==> config.mk <==
export PLATFORM = ihp-sg13g2
export DESIGN_NAME = led_arbiter
export DESIGN_NICKNAME = d
export VERILOG_FILES = /design/src/rtl/led_arbiter.sv
export SDC_FILE = /design/constraint.sdc
export NUM_CORES = 1
export LEC_CHECK = 0
export ABC_AREA = 1
export ABC_CLOCK_PERIOD_IN_PS = 2180
export BUFFER_PORTS_ARGS = -buffer_cell sg13g2_buf_2
export CAP_MARGIN = 20
export CORE_ASPECT_RATIO = 1.4
export CORE_MARGIN = 30
export CORE_UTILIZATION = 25
export DETAILED_ROUTE_END_ITERATION = 10
export HOLD_SLACK_MARGIN = 0.06
export PLACE_DENSITY = 0.36
export SLEW_MARGIN = 20
export SYNTH_ARGS = -nofsm -noshare
export SYNTH_HDL_FRONTEND = slang
export SYNTH_SLANG_ARGS = --single-unit
==> constraint.sdc <==
create_clock -name clk -period 2.18 [get_ports clk]
set_clock_uncertainty 0.05 [all_clocks]
set_input_delay 0.109 -clock clk [delete_from_list [all_inputs] [get_ports clk]]
set_output_delay 0.109 -clock clk [all_outputs]
set_load 0.05 [all_outputs]
==> src/rtl/led_arbiter.sv <==
// led_arbiter: round-robin owner of a shared 4-bit LED bank among three
// requesters. An owner keeps the bank for at least DWELL cycles while its
// request stays high. A voluntary release forces a one-cycle GAP before
// the next IDLE arbitration. Grant is registered and is one-hot or zero.
module led_arbiter #(
  parameter int unsigned DWELL    = 50000000,
  parameter logic [3:0]  IDLE_PAT = 4'b0000
) (
  input  logic       clk,
  input  logic       reset,
  input  logic [2:0] req,
  input  logic [3:0] pat0,
  input  logic [3:0] pat1,
  input  logic [3:0] pat2,
  output logic [2:0] grant,
  output logic [3:0] led,
  output logic       busy
);

  typedef enum logic [1:0] {
    S_IDLE = 2'd0,
    S_OWN  = 2'd1,
    S_GAP  = 2'd2
  } state_t;

  // The dwell counter counts DWELL-1 down to 0.
  // It reads 0 once the owner has held the bank for DWELL cycles.
  localparam logic [25:0] RELOAD = 26'(DWELL - 1);

  state_t      state_q;
  logic [2:0]  grant_q;
  logic [25:0] cnt_q;
  logic [1:0]  last_q;

  logic [1:0]  start_d;
  logic [2:0]  cand_d;
  logic [1:0]  win_d;
  logic        win_vld_d;
  logic        expired_d;

  // First candidate found from start, searching upward and wrapping modulo 3.
  function automatic logic [2:0] rr_pick(input logic [2:0] r, input logic [1:0] start);
    logic [2:0] res;
    logic [1:0] idx;
    res = 3'b000;
    for (int k = 2; k >= 0; k--) begin
      idx = 2'((int'(start) + k) % 3);
      if (r[idx]) res = {1'b1, idx};
    end
    return res;
  endfunction

  // Compute the round-robin winner. The search starts just past the last owner.
  // While in OWN, the owner is masked out, so a handoff always goes to someone else.
  always_comb begin
    start_d   = (last_q == 2'd2) ? 2'd0 : last_q + 2'd1;
    cand_d    = (state_q == S_OWN) ? (req & ~grant_q) : req;
    {win_vld_d, win_d} = rr_pick(cand_d, start_d);
    expired_d = (cnt_q == 26'd0);
  end

  // Arbitration FSM. State, grant, dwell counter and last owner are all registered.
  always_ff @(posedge clk or posedge reset) begin
    if (reset) begin
      state_q <= S_IDLE;
      grant_q <= 3'b000;
      cnt_q   <= 26'd0;
      last_q  <= 2'd2;
    end else begin
      case (state_q)
        S_IDLE: begin
          if (win_vld_d) begin
            grant_q <= 3'b001 << win_d;
            last_q  <= win_d;
            cnt_q   <= RELOAD;
            state_q <= S_OWN;
          end
        end
        S_OWN: begin
          if (!req[last_q]) begin
            // A voluntary release always takes the gap.
            // This holds even if the counter expires on the same edge.
            grant_q <= 3'b000;
            state_q <= S_GAP;
          end else if (expired_d && win_vld_d) begin
            grant_q <= 3'b001 << win_d;
            last_q  <= win_d;
            cnt_q   <= RELOAD;
          end else if (!expired_d) begin
            cnt_q <= cnt_q - 26'd1;
          end
        end
        S_GAP: begin
          state_q <= S_IDLE;
        end
        default: begin
          state_q <= S_IDLE;
          grant_q <= 3'b000;
        end
      endcase
    end
  end

  // Route the owner's pattern to the LEDs. Show IDLE_PAT when no one holds the bank.
  always_comb begin
    led = IDLE_PAT;
    case (grant_q)
      3'b001:  led = pat0;
      3'b010:  led = pat1;
      3'b100:  led = pat2;
      default: led = IDLE_PAT;
    endcase
  end

  assign grant = grant_q;
  assign busy  = |grant_q;

endmodule

# After elaboration in Yosys (flattened, before gate mapping)
# Cells that the tools add are included.
[word_totals] reg_bits=33 latchBits=0 mem_bits_rw=0 rom_bits=0 elab_cells=70 n_memories=0
[classes] addsub=4 mul=0 div_mod_pow=3 n_lt_le_gt_ge=4 eq_ne=12 shifts=1 n_mux=30 bitwise_logic=3 n_reduce_logical=9
[op_table] cell="26-bit 2-to-1 mux" count=4
[op_table] cell="32-bit by 3-bit modulo with 32-bit output, second input constant" count=2
[op_table] cell="26-bit one-hot mux with 2 select lines" count=1
[op_table] cell="3-bit by 3-bit modulo with 32-bit output, second input constant" count=1
[op_table] cell="26-bit zero test" count=1
[op_table] cell="26-bit by 1-bit subtractor with 26-bit output, second input constant" count=1
[op_table] cell="3-bit 2-to-1 mux" count=7
[op_table] cell="2-bit by 3-bit < comparator with 1-bit output, second input constant" count=4
[op_table] cell="2-bit 2-to-1 mux" count=6
[op_table] cell="4-bit one-hot mux with 3 select lines" count=1
[op_table] cell="3-bit one-hot mux with 3 select lines" count=1
[op_table] cell="1-bit binary-select mux with 2-bit select" count=4
[op_table] cell="2-bit one-hot mux with 2 select lines" count=2
[op_table] cell="4-bit AND reduction" count=2
[op_table] cell="3-bit by 2-bit inequality test with 1-bit output, second input constant" count=2
[op_table] cell="2-bit == test, second input constant" count=2
[op_table] cell="1-bit 2-to-1 mux" count=4
[op_table] cell="2-bit by 1-bit inequality test with 1-bit output, second input constant" count=2
[op_table] cell="2-bit inequality test, second input constant" count=2
[op_table] cell="2-bit by 1-bit adder with 3-bit output, second input constant" count=1
[op_table] cell="2-bit by 2-bit adder with 3-bit output, second input constant" count=1
[op_table] cell="3-bit AND" count=1
[op_table] cell="3-bit by 1-bit == test with 1-bit output, second input constant" count=1
[op_table] cell="3-bit by 2-bit == test with 1-bit output, second input constant" count=1
[op_table] cell="12 further kinds" count=12

# Depth between registers and ports, before layout
# Gate-level depths: netlist of the first run.
[depth] word_depth=13 ltp_mapped=14 ltp_nobuf=14

# Worst setup path before layout of the first run
# Ideal clock, no wire load.
[synth_timing] path_kind="flip-flop to flip-flop" start="reg cnt_q[0]" end="reg cnt_q[6]" arrival_time_ps=1562 setup_slack_ps=449 stages_incl_launch_ff=14 path_buffers=2 period_less_slack_ps=1731 cell_sequence="dfrbpq_1 > nor2_2 > nand4_1 > nor3_2 > nand3_1 > nor3_2 > nand3_1 > nor3_2 > nand3_1 > buf_4 > nand2_2 > buf_8 > nand2_2 > nand2_1"
[synth_via] elab_chain_len=5 word_cells_on_any_way=9
[synth_lines] element="from (decl)" line="32" text="logic [25:0] cnt_q;"
[synth_lines] element="from (signal assigned)" line="90" text="cnt_q <= cnt_q - 26'd1;"
[synth_lines] element="26-bit by 1-bit subtractor with 26-bit output or 26-bit zero test (tied branches)" line="90, 59"
[synth_lines] element="26-bit 2-to-1 mux or 1-bit logical AND (tied branches)" line="89, 85"
[synth_lines] element="26-bit 2-to-1 mux" line="85" text="end else if (expired_d && win_vld_d) begin"
[synth_lines] element="26-bit 2-to-1 mux" line="80" text="if (!req[last_q]) begin"
[synth_lines] element="26-bit one-hot mux with 2 select lines" line="70" text="case (state_q)"
# Parallel ways exist; a longest one is shown, timed or not. The select of a mux whose other input is x is not followed.
# A chain may end at the register's enable or synchronous reset.

# Worst setup path after layout of the first run
[layout_timing] start="reg cnt_q[0]" end="reg cnt_q[0]"
# Same word-level chain as after synthesis.

==> flow_metrics.tcl, run 1 <==
set metrics [dict create \
    status "complete, no violations" \
    port-buffer-count 24 \
    clock-sinks 33 \
    synth_area_um2 3903 \
    rows 39 \
    fmax_mhz 508.5 \
    grt_antenna_before_repair 0 \
    grt_pass1_wl_um 12770 \
    crit_path_start_kind "flop" \
    ant_nets 0 \
    cts-hold-fix-buffers 0 \
    grtUsageTotal_pct 3.493 \
    regArea_um2 1617 \
    grt_start_max_net_pins 9 \
    finalCritPeriodShare_pct 90.21 \
    dp_hpwl_um 6394 \
    tap_cells 0 \
    crit_path_max_fanout 8 \
    multiInputGateArea_um2 2005 \
    cp.arrival_ps 1980 \
    grt_util_metal3_pct 5.384 \
    finalHoldViolCount 0 \
    ir_worst_vdd_mv 5.407 \
    clk_latency_ps 180 \
    htreeDepth 3 \
    cts-resized-gates 0 \
    gp_congestion 0.5283 \
    die-area_um2 34420 \
    fillers 1109 \
    cts_tree "done" \
    dr.pass1.iters 4 \
    routed_wl_um 8298 \
    drv_cap 0 \
    grt_use_metal2_pct 8.968 \
    period_minus_slack_ps 1967 \
    num_antenna_cells 0 \
    die_w_um 165.6 \
    drv_slew 0 \
    worst_path_largest_cell_delay_ps 200 \
    route.detailed.drc 0 \
    die_y_um 207.8 \
    synthCells 305 \
    yosysSeqAreaShare_pct 41.42 \
    clockBufferDepth 2 \
    grt.overflow.total 0 \
    synth_warnings 1 \
    min_from "req[0]" \
    synth_area_per_cell_um2 12.80 \
    clkSlewWorstSetupHoldPaths_ps 30 \
    grt_pass1_vias 1994 \
    ios 25 \
    path_cells "nor2_2 -> nand4_1 -> nor3_2 -> nand3_1 -> nor3_2 -> nand3_1 -> nor3_2 -> nand3_1 -> buf_1 -> buf_1 -> nand3_1 -> nand2_1" \
    cts_root_buffer "buf_8" \
    area_growth_pct 14.04 \
    min_path_type "in2reg" \
    grt_setup_unrepaired "no" \
    path_delay_family "simple AND/OR/NAND/NOR gates" \
    synth.net_count 322 \
    power.density_nw_per_um2 677.1 \
    drt-vias-per-instance 5.584 \
    initial_utilization_pct 25.18 \
    crit_path_start "cnt_q[0]" \
    numCtsBuffers 9 \
    drv_fanout 0 \
    ys_seq_elements 33 \
    setup_viol_count_final 0 \
    crit_type "reg2reg" \
    crit_top_cell "nand3_1" \
    drt_iter0_markers 83 \
    use_metal4_pct 0 \
    p_total_uw 3013 \
    cts_setup_buffers 0 \
    tightestPinTransition_ps 332.5 \
    top_usage_layer "Metal2" \
    slowest_stage "dfrbpq_1" \
    wl_per_cell_um 22.99 \
    required_ps 2200 \
    critPathCaptureType "flop" \
    synth_cell_types 26 \
    fp.coreArea_um2 15500 \
    leakage_uw 0.7004 \
    max_slew_margin_pct 86.74 \
    tns_ps 0 \
    path_buf_inv 2 \
    layout-drive-gt1-share_pct 17.45 \
    r2r_start "cnt_q[0]" \
    vias 2016 \
    num-nets-final 373 \
]
synth_stat cells, drive strengths merged:
cell type | number | area share, %
nand4 | 3 | 0.84
and2 | 1 | 0.23
a221oi | 1 | 0.37
or2 | 1 | 0.23
dfrbpq | 33 | 41
a21oi | 8 | 1.9
nor3 | 12 | 3.5
a21o | 1 | 0.33
inv | 32 | 4.5
nand3 | 42 | 9.8
nor2b | 4 | 0.93
xnor2 | 3 | 1.1
nand2 | 119 | 24
a22oi | 2 | 0.56
nand2b | 4 | 0.93
nor2 | 17 | 3.3
buf | 9 | 2.7
xor2 | 1 | 0.37
nand3b | 1 | 0.33
o21ai | 11 | 2.6
cells in the final DEF (no fill, tap or decap), drive strengths merged, types with 2 or more instances in the layout:
cell      n
nand4     3
nand2   119
a21oi     8
nand3    42
o21ai    11
nand2b    4
xnor2     3
nor2b     4
nor2     17
buf      58
dfrbpq   33
inv      39
nor3     12
a22oi     2
sequential cells by signal, indices dropped and copies added (netlist names):
name / cells
state_q: 2
cnt_q: 26
grant: 3
last_q: 2
tightest hold or removal path, cell delays in order:
cell	delay (ps)
buf_2	60
o21ai_1	60
o21ai_1	70
nor2_1	40
routing by layer:
layer | vias to the layer above | wire length [um]
Metal1 | 1113 | -
Metal2 | 891 | 4637
Metal3 | 12 | 3617
Metal4 | 0 | 44
Metal5 | - | 0
power breakdown:
part           switching (uW)  internal (uW)
clock network             193            312
registers                 137           1160
logic                     788            419
final timing paths:
path                                    to  slack, ps  depth (start not counted)
min in group asynchronous         cnt_q[5]        240                          2
worst min register to register   cnt_q[10]        250                          2
worst max-delay path              cnt_q[0]        210                         12
worst max register to register    cnt_q[0]        210                         12
worst min-delay path            state_q[1]        150                          4
max in group asynchronous        cnt_q[25]       1250                          4
final cells by class:
type	instances	area share, %
inverters	32	3.914
clock buffers	9	4.770
clock inverters	7	0.8561
flip-flops and latches	33	36.32
multi-input cells	231	45.05
repair buffers	49	9.091
through the flow:
stage | std cells | util (%) | hold WS [ps] | setup WS, ps | area, um^2
2_1_floorplan | 305 | - | 224.4 | 449.1 | 3903
3_5_place_dp | 341 | 26.92 | 248.6 | 183.3 | 4171
5_1_grt | 361 | 28.72 | 156.5 | 0.9672 | 4451
3_3_place_gp | 341 | 26.92 | 244.4 | 159.7 | 4171
6_report | 361 | 28.72 | 149.1 | 213.3 | 4451
4_1_cts | 357 | 28.53 | 133.4 | 161.2 | 4422
cells by family (layout without fill, tap and decap cells):
logic type,after synthesis,after routing,synth area share [%]
and+or+nand+nor,204,204,44.21
AOI/OAI and AO/OA,23,23,5.670
DFF,33,33,41.42
buffers and inverters,41,97,7.206
xor gates and xnor gates,4,4,1.488
Power figures use the tool's default switching activity.
==> inputs of run 2 (changes only) <==
--- a/config.mk
+++ b/config.mk
@@ -11,10 +11,10 @@
 export CAP_MARGIN = 20
 export CORE_ASPECT_RATIO = 1.4
 export CORE_MARGIN = 30
-export CORE_UTILIZATION = 25
+export CORE_UTILIZATION = 30
 export DETAILED_ROUTE_END_ITERATION = 10
 export HOLD_SLACK_MARGIN = 0.06
-export PLACE_DENSITY = 0.36
+export PLACE_DENSITY = 0.42
 export SLEW_MARGIN = 20
 export SYNTH_ARGS = -nofsm -noshare
 export SYNTH_HDL_FRONTEND = slang
==> flow_metrics.tcl, run 2 (synthesized netlist as in run 1, its figures left out) <==
set metrics [dict create \
    worst-r2r-setup-slack_ps 250 \
    min_path_type "in2reg" \
    vias 1994 \
    area_growth_pct 11.62 \
    clockBufferDepth 2 \
    regArea_um2 1617 \
    rows 35 \
    tap_cells 0 \
    crit_path_start_kind "flop" \
    worstReg2RegEnd "cnt_q[19]" \
    grt_pass1_wl_um 12600 \
    leakage_uw 0.5285 \
    r2r_start "cnt_q[0]" \
    critPathCaptureType "flop" \
    drv_slew 0 \
    crit_type "reg2reg" \
    drt_iter0_markers 42 \
    ios 25 \
    layout-drive-gt1-share_pct 17.55 \
    clock-sinks 33 \
    num_antenna_cells 0 \
    status "complete, no violations" \
    die-area_um2 30490 \
    port-buffer-count 24 \
    drv_fanout 0 \
    power.density_nw_per_um2 649.2 \
    cts-hold-fix-buffers 0 \
    num-nets-final 371 \
    tightestPinTransition_ps 292.2 \
    final_common_cell "nand2_1" \
    cts_root_buffer "buf_4" \
    path_delay_family "simple AND/OR/NAND/NOR gates" \
    ant_nets 0 \
    fillers 889 \
    crit_path_max_fanout 8 \
    cts_tree "done" \
    grtUsageTotal_pct 3.724 \
    slowest_stage "dfrbpq_1" \
    clk_latency_ps 230 \
    cts_setup_buffers 0 \
    htreeDepth 3 \
    cts-resized-gates 0 \
    grt_start_max_net_pins 9 \
    drt-vias-per-instance 5.554 \
    initial_utilization_pct 30.73 \
    worst_path_largest_cell_delay_ps 210 \
    reg2reg_depth 12 \
    setup_viol_count_final 0 \
    die_y_um 195.0 \
    path_cells "nor2_2 -> nand4_1 -> nor3_2 -> nand3_1 -> nor3_2 -> nand3_1 -> nor3_2 -> nand3_1 -> buf_1 -> buf_1 -> nand3_1 -> nand2_1" \
    fmax_mhz 518.0 \
    die_w_um 156.4 \
    path_depth 12 \
    grt_setup_unrepaired "no" \
    tns_ps 0 \
    grt_antenna_before_repair 0 \
    largest_reg_flops 26 \
    grt.overflow.total 0 \
    p_total_uw 2828 \
    gp_congestion 0.5204 \
    crit_end "cnt_q[19]" \
    cp.arrival_ps 2000 \
    drv_cap 0 \
    final_cell_mix "nand2_1 (98), nand3_1 (42), inv_1 (39)" \
    max_slew_margin_pct 88.35 \
    required_ps 2250 \
    fp.coreArea_um2 12700 \
    finalHoldViolCount 0 \
    numCtsBuffers 9 \
    route.detailed.drc 0 \
    grt_pass1_vias 2038 \
    wl_per_cell_um 22.19 \
    finalCritPeriodShare_pct 88.55 \
    ir_worst_vdd_mv 8.259 \
    dr.pass1.iters 4 \
    dp_hpwl_um 6224 \
    crit_path_start "cnt_q[0]" \
    crit_top_cell "nand3_1" \
    path_buf_inv 2 \
    clkSlewWorstSetupHoldPaths_ps 40 \
    routed_wl_um 7967 \
    period_minus_slack_ps 1930 \
    regMostFlops "cnt_q" \
    multiInputGateArea_um2 2009 \
]
## run 2: cell types whose count changed in the layout (fill, tap and decap cells not counted)
cell / previous run / this run
buf_4: 0 / 9
buf_8: 9 / 0
buf_1: 22 / 21
buf_2: 27 / 26
nor2b_1: 4 / 3
nor2b_2: 0 / 1
## run 2: worst min-delay path by stage
stage             start    endpoint  slack [ps]  cells after the start
2_1_floorplan    req[0]  state_q[1]         220                      3
3_3_place_gp   cnt_q[9]    cnt_q[9]         240                      2
3_5_place_dp   cnt_q[3]    cnt_q[3]         250                      2
4_1_cts          req[0]  state_q[1]          80                      4
5_1_grt          req[0]  state_q[1]          90                      4
6_report         req[0]  state_q[1]          90                      4
## run 2: layer usage
| metal | routed length, um | up-vias | track usage (%) | share of wire, % |
|---|---|---|---|---|
| Metal5 | 0 | - | 0 | 0 |
| Metal4 | 56 | 0 | 0.07259 | 0.70 |
| Metal3 | 3615 | 12 | 6.019 | 45 |
| Metal2 | 4295 | 876 | 9.088 | 54 |
| Metal1 | - | 1106 | - | - |
## run 2: cell type report
type,count,area share (%)
repair buffers,47,8.913
clock buffers,9,2.999
inverters,32,3.998
flip-flops and latches,33,37.11
multi-input cells,231,46.11
clock inverters,7,0.8746
## run 2: per-stage QoR
step                      cells  setup WS [ps]  hold slack [ps]  util (%)  instance area (um^2)
final                       359          249.6            89.76     34.30                  4356
after global routing        359          25.47            85.67     34.30                  4356
after CTS                   359          236.0            77.80     34.26                  4351
after detailed placement    343          257.6            246.8     32.93                  4182
after global placement      343          248.7            243.9     32.93                  4182
after floorplan             305          449.1            224.4         -                  3903
## run 2: tightest hold or removal path: stages
cell and delay [ps]:
buf_2 60, o21ai_1 60, o21ai_1 70, nor2_1 40
## run 2: power by group
group          total (uW)  internal [uW]  switching, uW
Clock                 322            161            161
Combinational        1210            423            786
Sequential           1300           1160            136
Total                2830           1740           1080
==> inputs of run 3 (changes only) <==
--- a/config.mk
+++ b/config.mk
@@ -5,16 +5,16 @@
 export SDC_FILE = /design/constraint.sdc
 export NUM_CORES = 1
 export LEC_CHECK = 0
-export ABC_AREA = 1
 export ABC_CLOCK_PERIOD_IN_PS = 2180
 export BUFFER_PORTS_ARGS = -buffer_cell sg13g2_buf_2
 export CAP_MARGIN = 20
 export CORE_ASPECT_RATIO = 1.4
 export CORE_MARGIN = 30
-export CORE_UTILIZATION = 30
+export CORE_UTILIZATION = 45
+export CTS_CLUSTER_DIAMETER = 30
 export DETAILED_ROUTE_END_ITERATION = 10
 export HOLD_SLACK_MARGIN = 0.06
-export PLACE_DENSITY = 0.42
+export PLACE_DENSITY = 0.6
 export SLEW_MARGIN = 20
 export SYNTH_ARGS = -nofsm -noshare
 export SYNTH_HDL_FRONTEND = slang
==> flow_metrics.tcl, run 3 <==
set metrics [dict create \
    area_growth_pct 9.328 \
    layout-drive-gt1-share_pct 13.40 \
    gp_congestion 0.5277 \
    synth_area_per_cell_um2 14.53 \
    status "complete, no violations" \
    regMostFlops "cnt_q" \
    synth_cell_types 32 \
    crit_path_start_kind "flop" \
    grt_start_max_net_pins 9 \
    crit_path_max_fanout 8 \
    grt.overflow.total 0 \
    num_antenna_cells 0 \
    final_cell_mix "inv_1 (34), dfrbpq_1 (33), o21ai_1 (32)" \
    min_path_type "in2reg" \
    die_w_um 139.9 \
    min_from "req[1]" \
    synth_area_um2 4026 \
    ant_nets 0 \
    tightestPinTransition_ps 449.5 \
    initial_utilization_pct 46.09 \
    grt_pass1_vias 2097 \
    max_slew_margin_pct 82.07 \
    grt_setup_unrepaired "no" \
    route.detailed.drc 0 \
    fp.coreArea_um2 8735 \
    grt_antenna_before_repair 0 \
    clockBufferDepth 2 \
    cts_root_buffer "buf_4" \
    period_minus_slack_ps 1736 \
    yosysSeqAreaShare_pct 40.16 \
    cts_tree "done" \
    synth_area_leaders "dfrbpq_1 (40%), o21ai_1 (7.2%), nor4_1 (4.6%), inv_1 (3.7%), nand2_1 (3.4%)" \
    drt-vias-per-instance 6.888 \
    leakage_uw 0.2824 \
    drv_cap 0 \
    synth.top_cells.by_count "dfrbpq_1 (33), o21ai_1 (32), inv_1 (27)" \
    critPathCaptureType "flop" \
    yosysMostFrequentCell "dfrbpq_1" \
    multiInputGateArea_um2 2134 \
    clk_latency_ps 230 \
    hold_depth 5 \
    reg2reg_depth 5 \
    tap_cells 0 \
    largest_reg_flops 26 \
    die_y_um 171.9 \
    port-buffer-count 24 \
    hold_end "grant[1]" \
    dp_hpwl_um 6979 \
    drv_slew 0 \
    cts-resized-gates 0 \
    fmax_mhz 575.9 \
    crit_type "reg2reg" \
    finalHoldViolCount 0 \
    finalCritPeriodShare_pct 79.65 \
    final_common_cell "inv_1" \
    power.density_nw_per_um2 507.5 \
    regArea_um2 1617 \
    fillers 536 \
    tns_ps 0 \
    synth_top_area_cell "dfrbpq_1" \
    cts-hold-fix-buffers 0 \
    htreeDepth 3 \
    wl_per_cell_um 28.03 \
    worst-r2r-setup-slack_ps 440 \
    rows 29 \
    clock-sinks 33 \
    num-nets-final 333 \
    numCtsBuffers 9 \
    grtUsageTotal_pct 5.188 \
    die-area_um2 24060 \
    dr.pass1.iters 4 \
    drv_fanout 0 \
    clkSlewWorstSetupHoldPaths_ps 40 \
    synth.net_count 294 \
    p_total_uw 2234 \
    synth_warnings 1 \
    routed_wl_um 8998 \
    setup_viol_count_final 0 \
    synthFlopType "dfrbpq_1" \
    grt_pass1_wl_um 13810 \
    ios 25 \
    vias 2211 \
    required_ps 2240 \
    r2r_start "cnt_q[17]" \
    ys_seq_elements 33 \
    ir_worst_vdd_mv 3.077 \
    drt_iter0_markers 174 \
    worstReg2RegEnd "grant[0]" \
    cp.arrival_ps 1800 \
    cts_setup_buffers 0 \
    synth_top_area_share_pct 40.16 \
    synthCells 277 \
]
run 3: cell types whose count changed after synthesis, sizes merged, moves of 4 or more:
| cell | before | now |
|---|---|---|
| nand4 | 3 | 12 |
| o21ai | 11 | 32 |
| mux2 | 0 | 6 |
| inv | 32 | 27 |
| nand2 | 119 | 19 |
| a21o | 1 | 9 |
| a22oi | 2 | 9 |
| a21oi | 8 | 12 |
| a221oi | 1 | 7 |
| nand3 | 42 | 14 |
| or4 | 0 | 4 |
| and3 | 0 | 4 |
| nor4 | 0 | 21 |
| and2 | 1 | 6 |
run 3: worst max-delay path: stages, from the launching register on:
cell,delay (ps)
dfrbpq_1,220
nor4_2,250
and4_1,320
a22oi_1,310
nor4_2,270
mux2_1,200
run 3: area by class of cell:
type / instances / share of cell area, %
sequential: 33 / 36.73
inverter: 27 / 3.339
clock inverter: 7 / 0.8656
clock buffer: 9 / 2.968
multi-input combinational: 205 / 48.47
timing repair buffer: 40 / 7.626
run 3: metrics by stage:
| stage | area (um^2) | setup slack [ps] | util (%) | cells | hold WS [ps] |
|---|---|---|---|---|---|
| 5_1_grt | 4402 | 278.6 | 50.39 | 321 | 186.9 |
| 3_5_place_dp | 4233 | 457.4 | 48.46 | 305 | 258.7 |
| 2_1_floorplan | 4026 | 794.0 | - | 277 | 235.5 |
| 3_3_place_gp | 4233 | 455.2 | 48.46 | 305 | 253.7 |
| 6_report | 4402 | 443.7 | 50.39 | 321 | 171.0 |
| 4_1_cts | 4402 | 442.7 | 50.39 | 321 | 165.2 |
run 3: worst max path at each step:
| stage | startpoint | endpoint | slack [ps] | cells past startpoint |
|---|---|---|---|---|
| 4_1_cts | cnt_q[17] | grant[0] | 440 | 5 |
| 6_report | cnt_q[17] | grant[0] | 440 | 5 |
| 5_1_grt | cnt_q[0] | cnt_q[17] | 280 | 6 |
| 2_1_floorplan | cnt_q[17] | grant[0] | 790 | 7 |
| 3_5_place_dp | cnt_q[0] | cnt_q[17] | 460 | 6 |
| 3_3_place_gp | cnt_q[17] | grant[0] | 460 | 5 |
run 3: cell families after synthesis:
logic type	share of synthesized area (%)
compound gates	17.70
buf+inv	6.851
flops	40.16
mux	2.704
simple gates	32.58
run 3: routing by layer:
metal   wire (um)  vias up  global-route usage [%]  part of all wire, %
Metal5          0        -                       0                    0
Metal1          -     1133                       -                    -
Metal4        371        0                 0.03871                  4.1
Metal3       3450       58                   6.871                   38
Metal2       5177     1020                   14.88                   58
run 3: report_power, final:
group	switching, uW	total (uW)	internal (uW)
registers	107	1060	957
logic	575	858	283
clock network	152	313	161
total	834	2230	1400
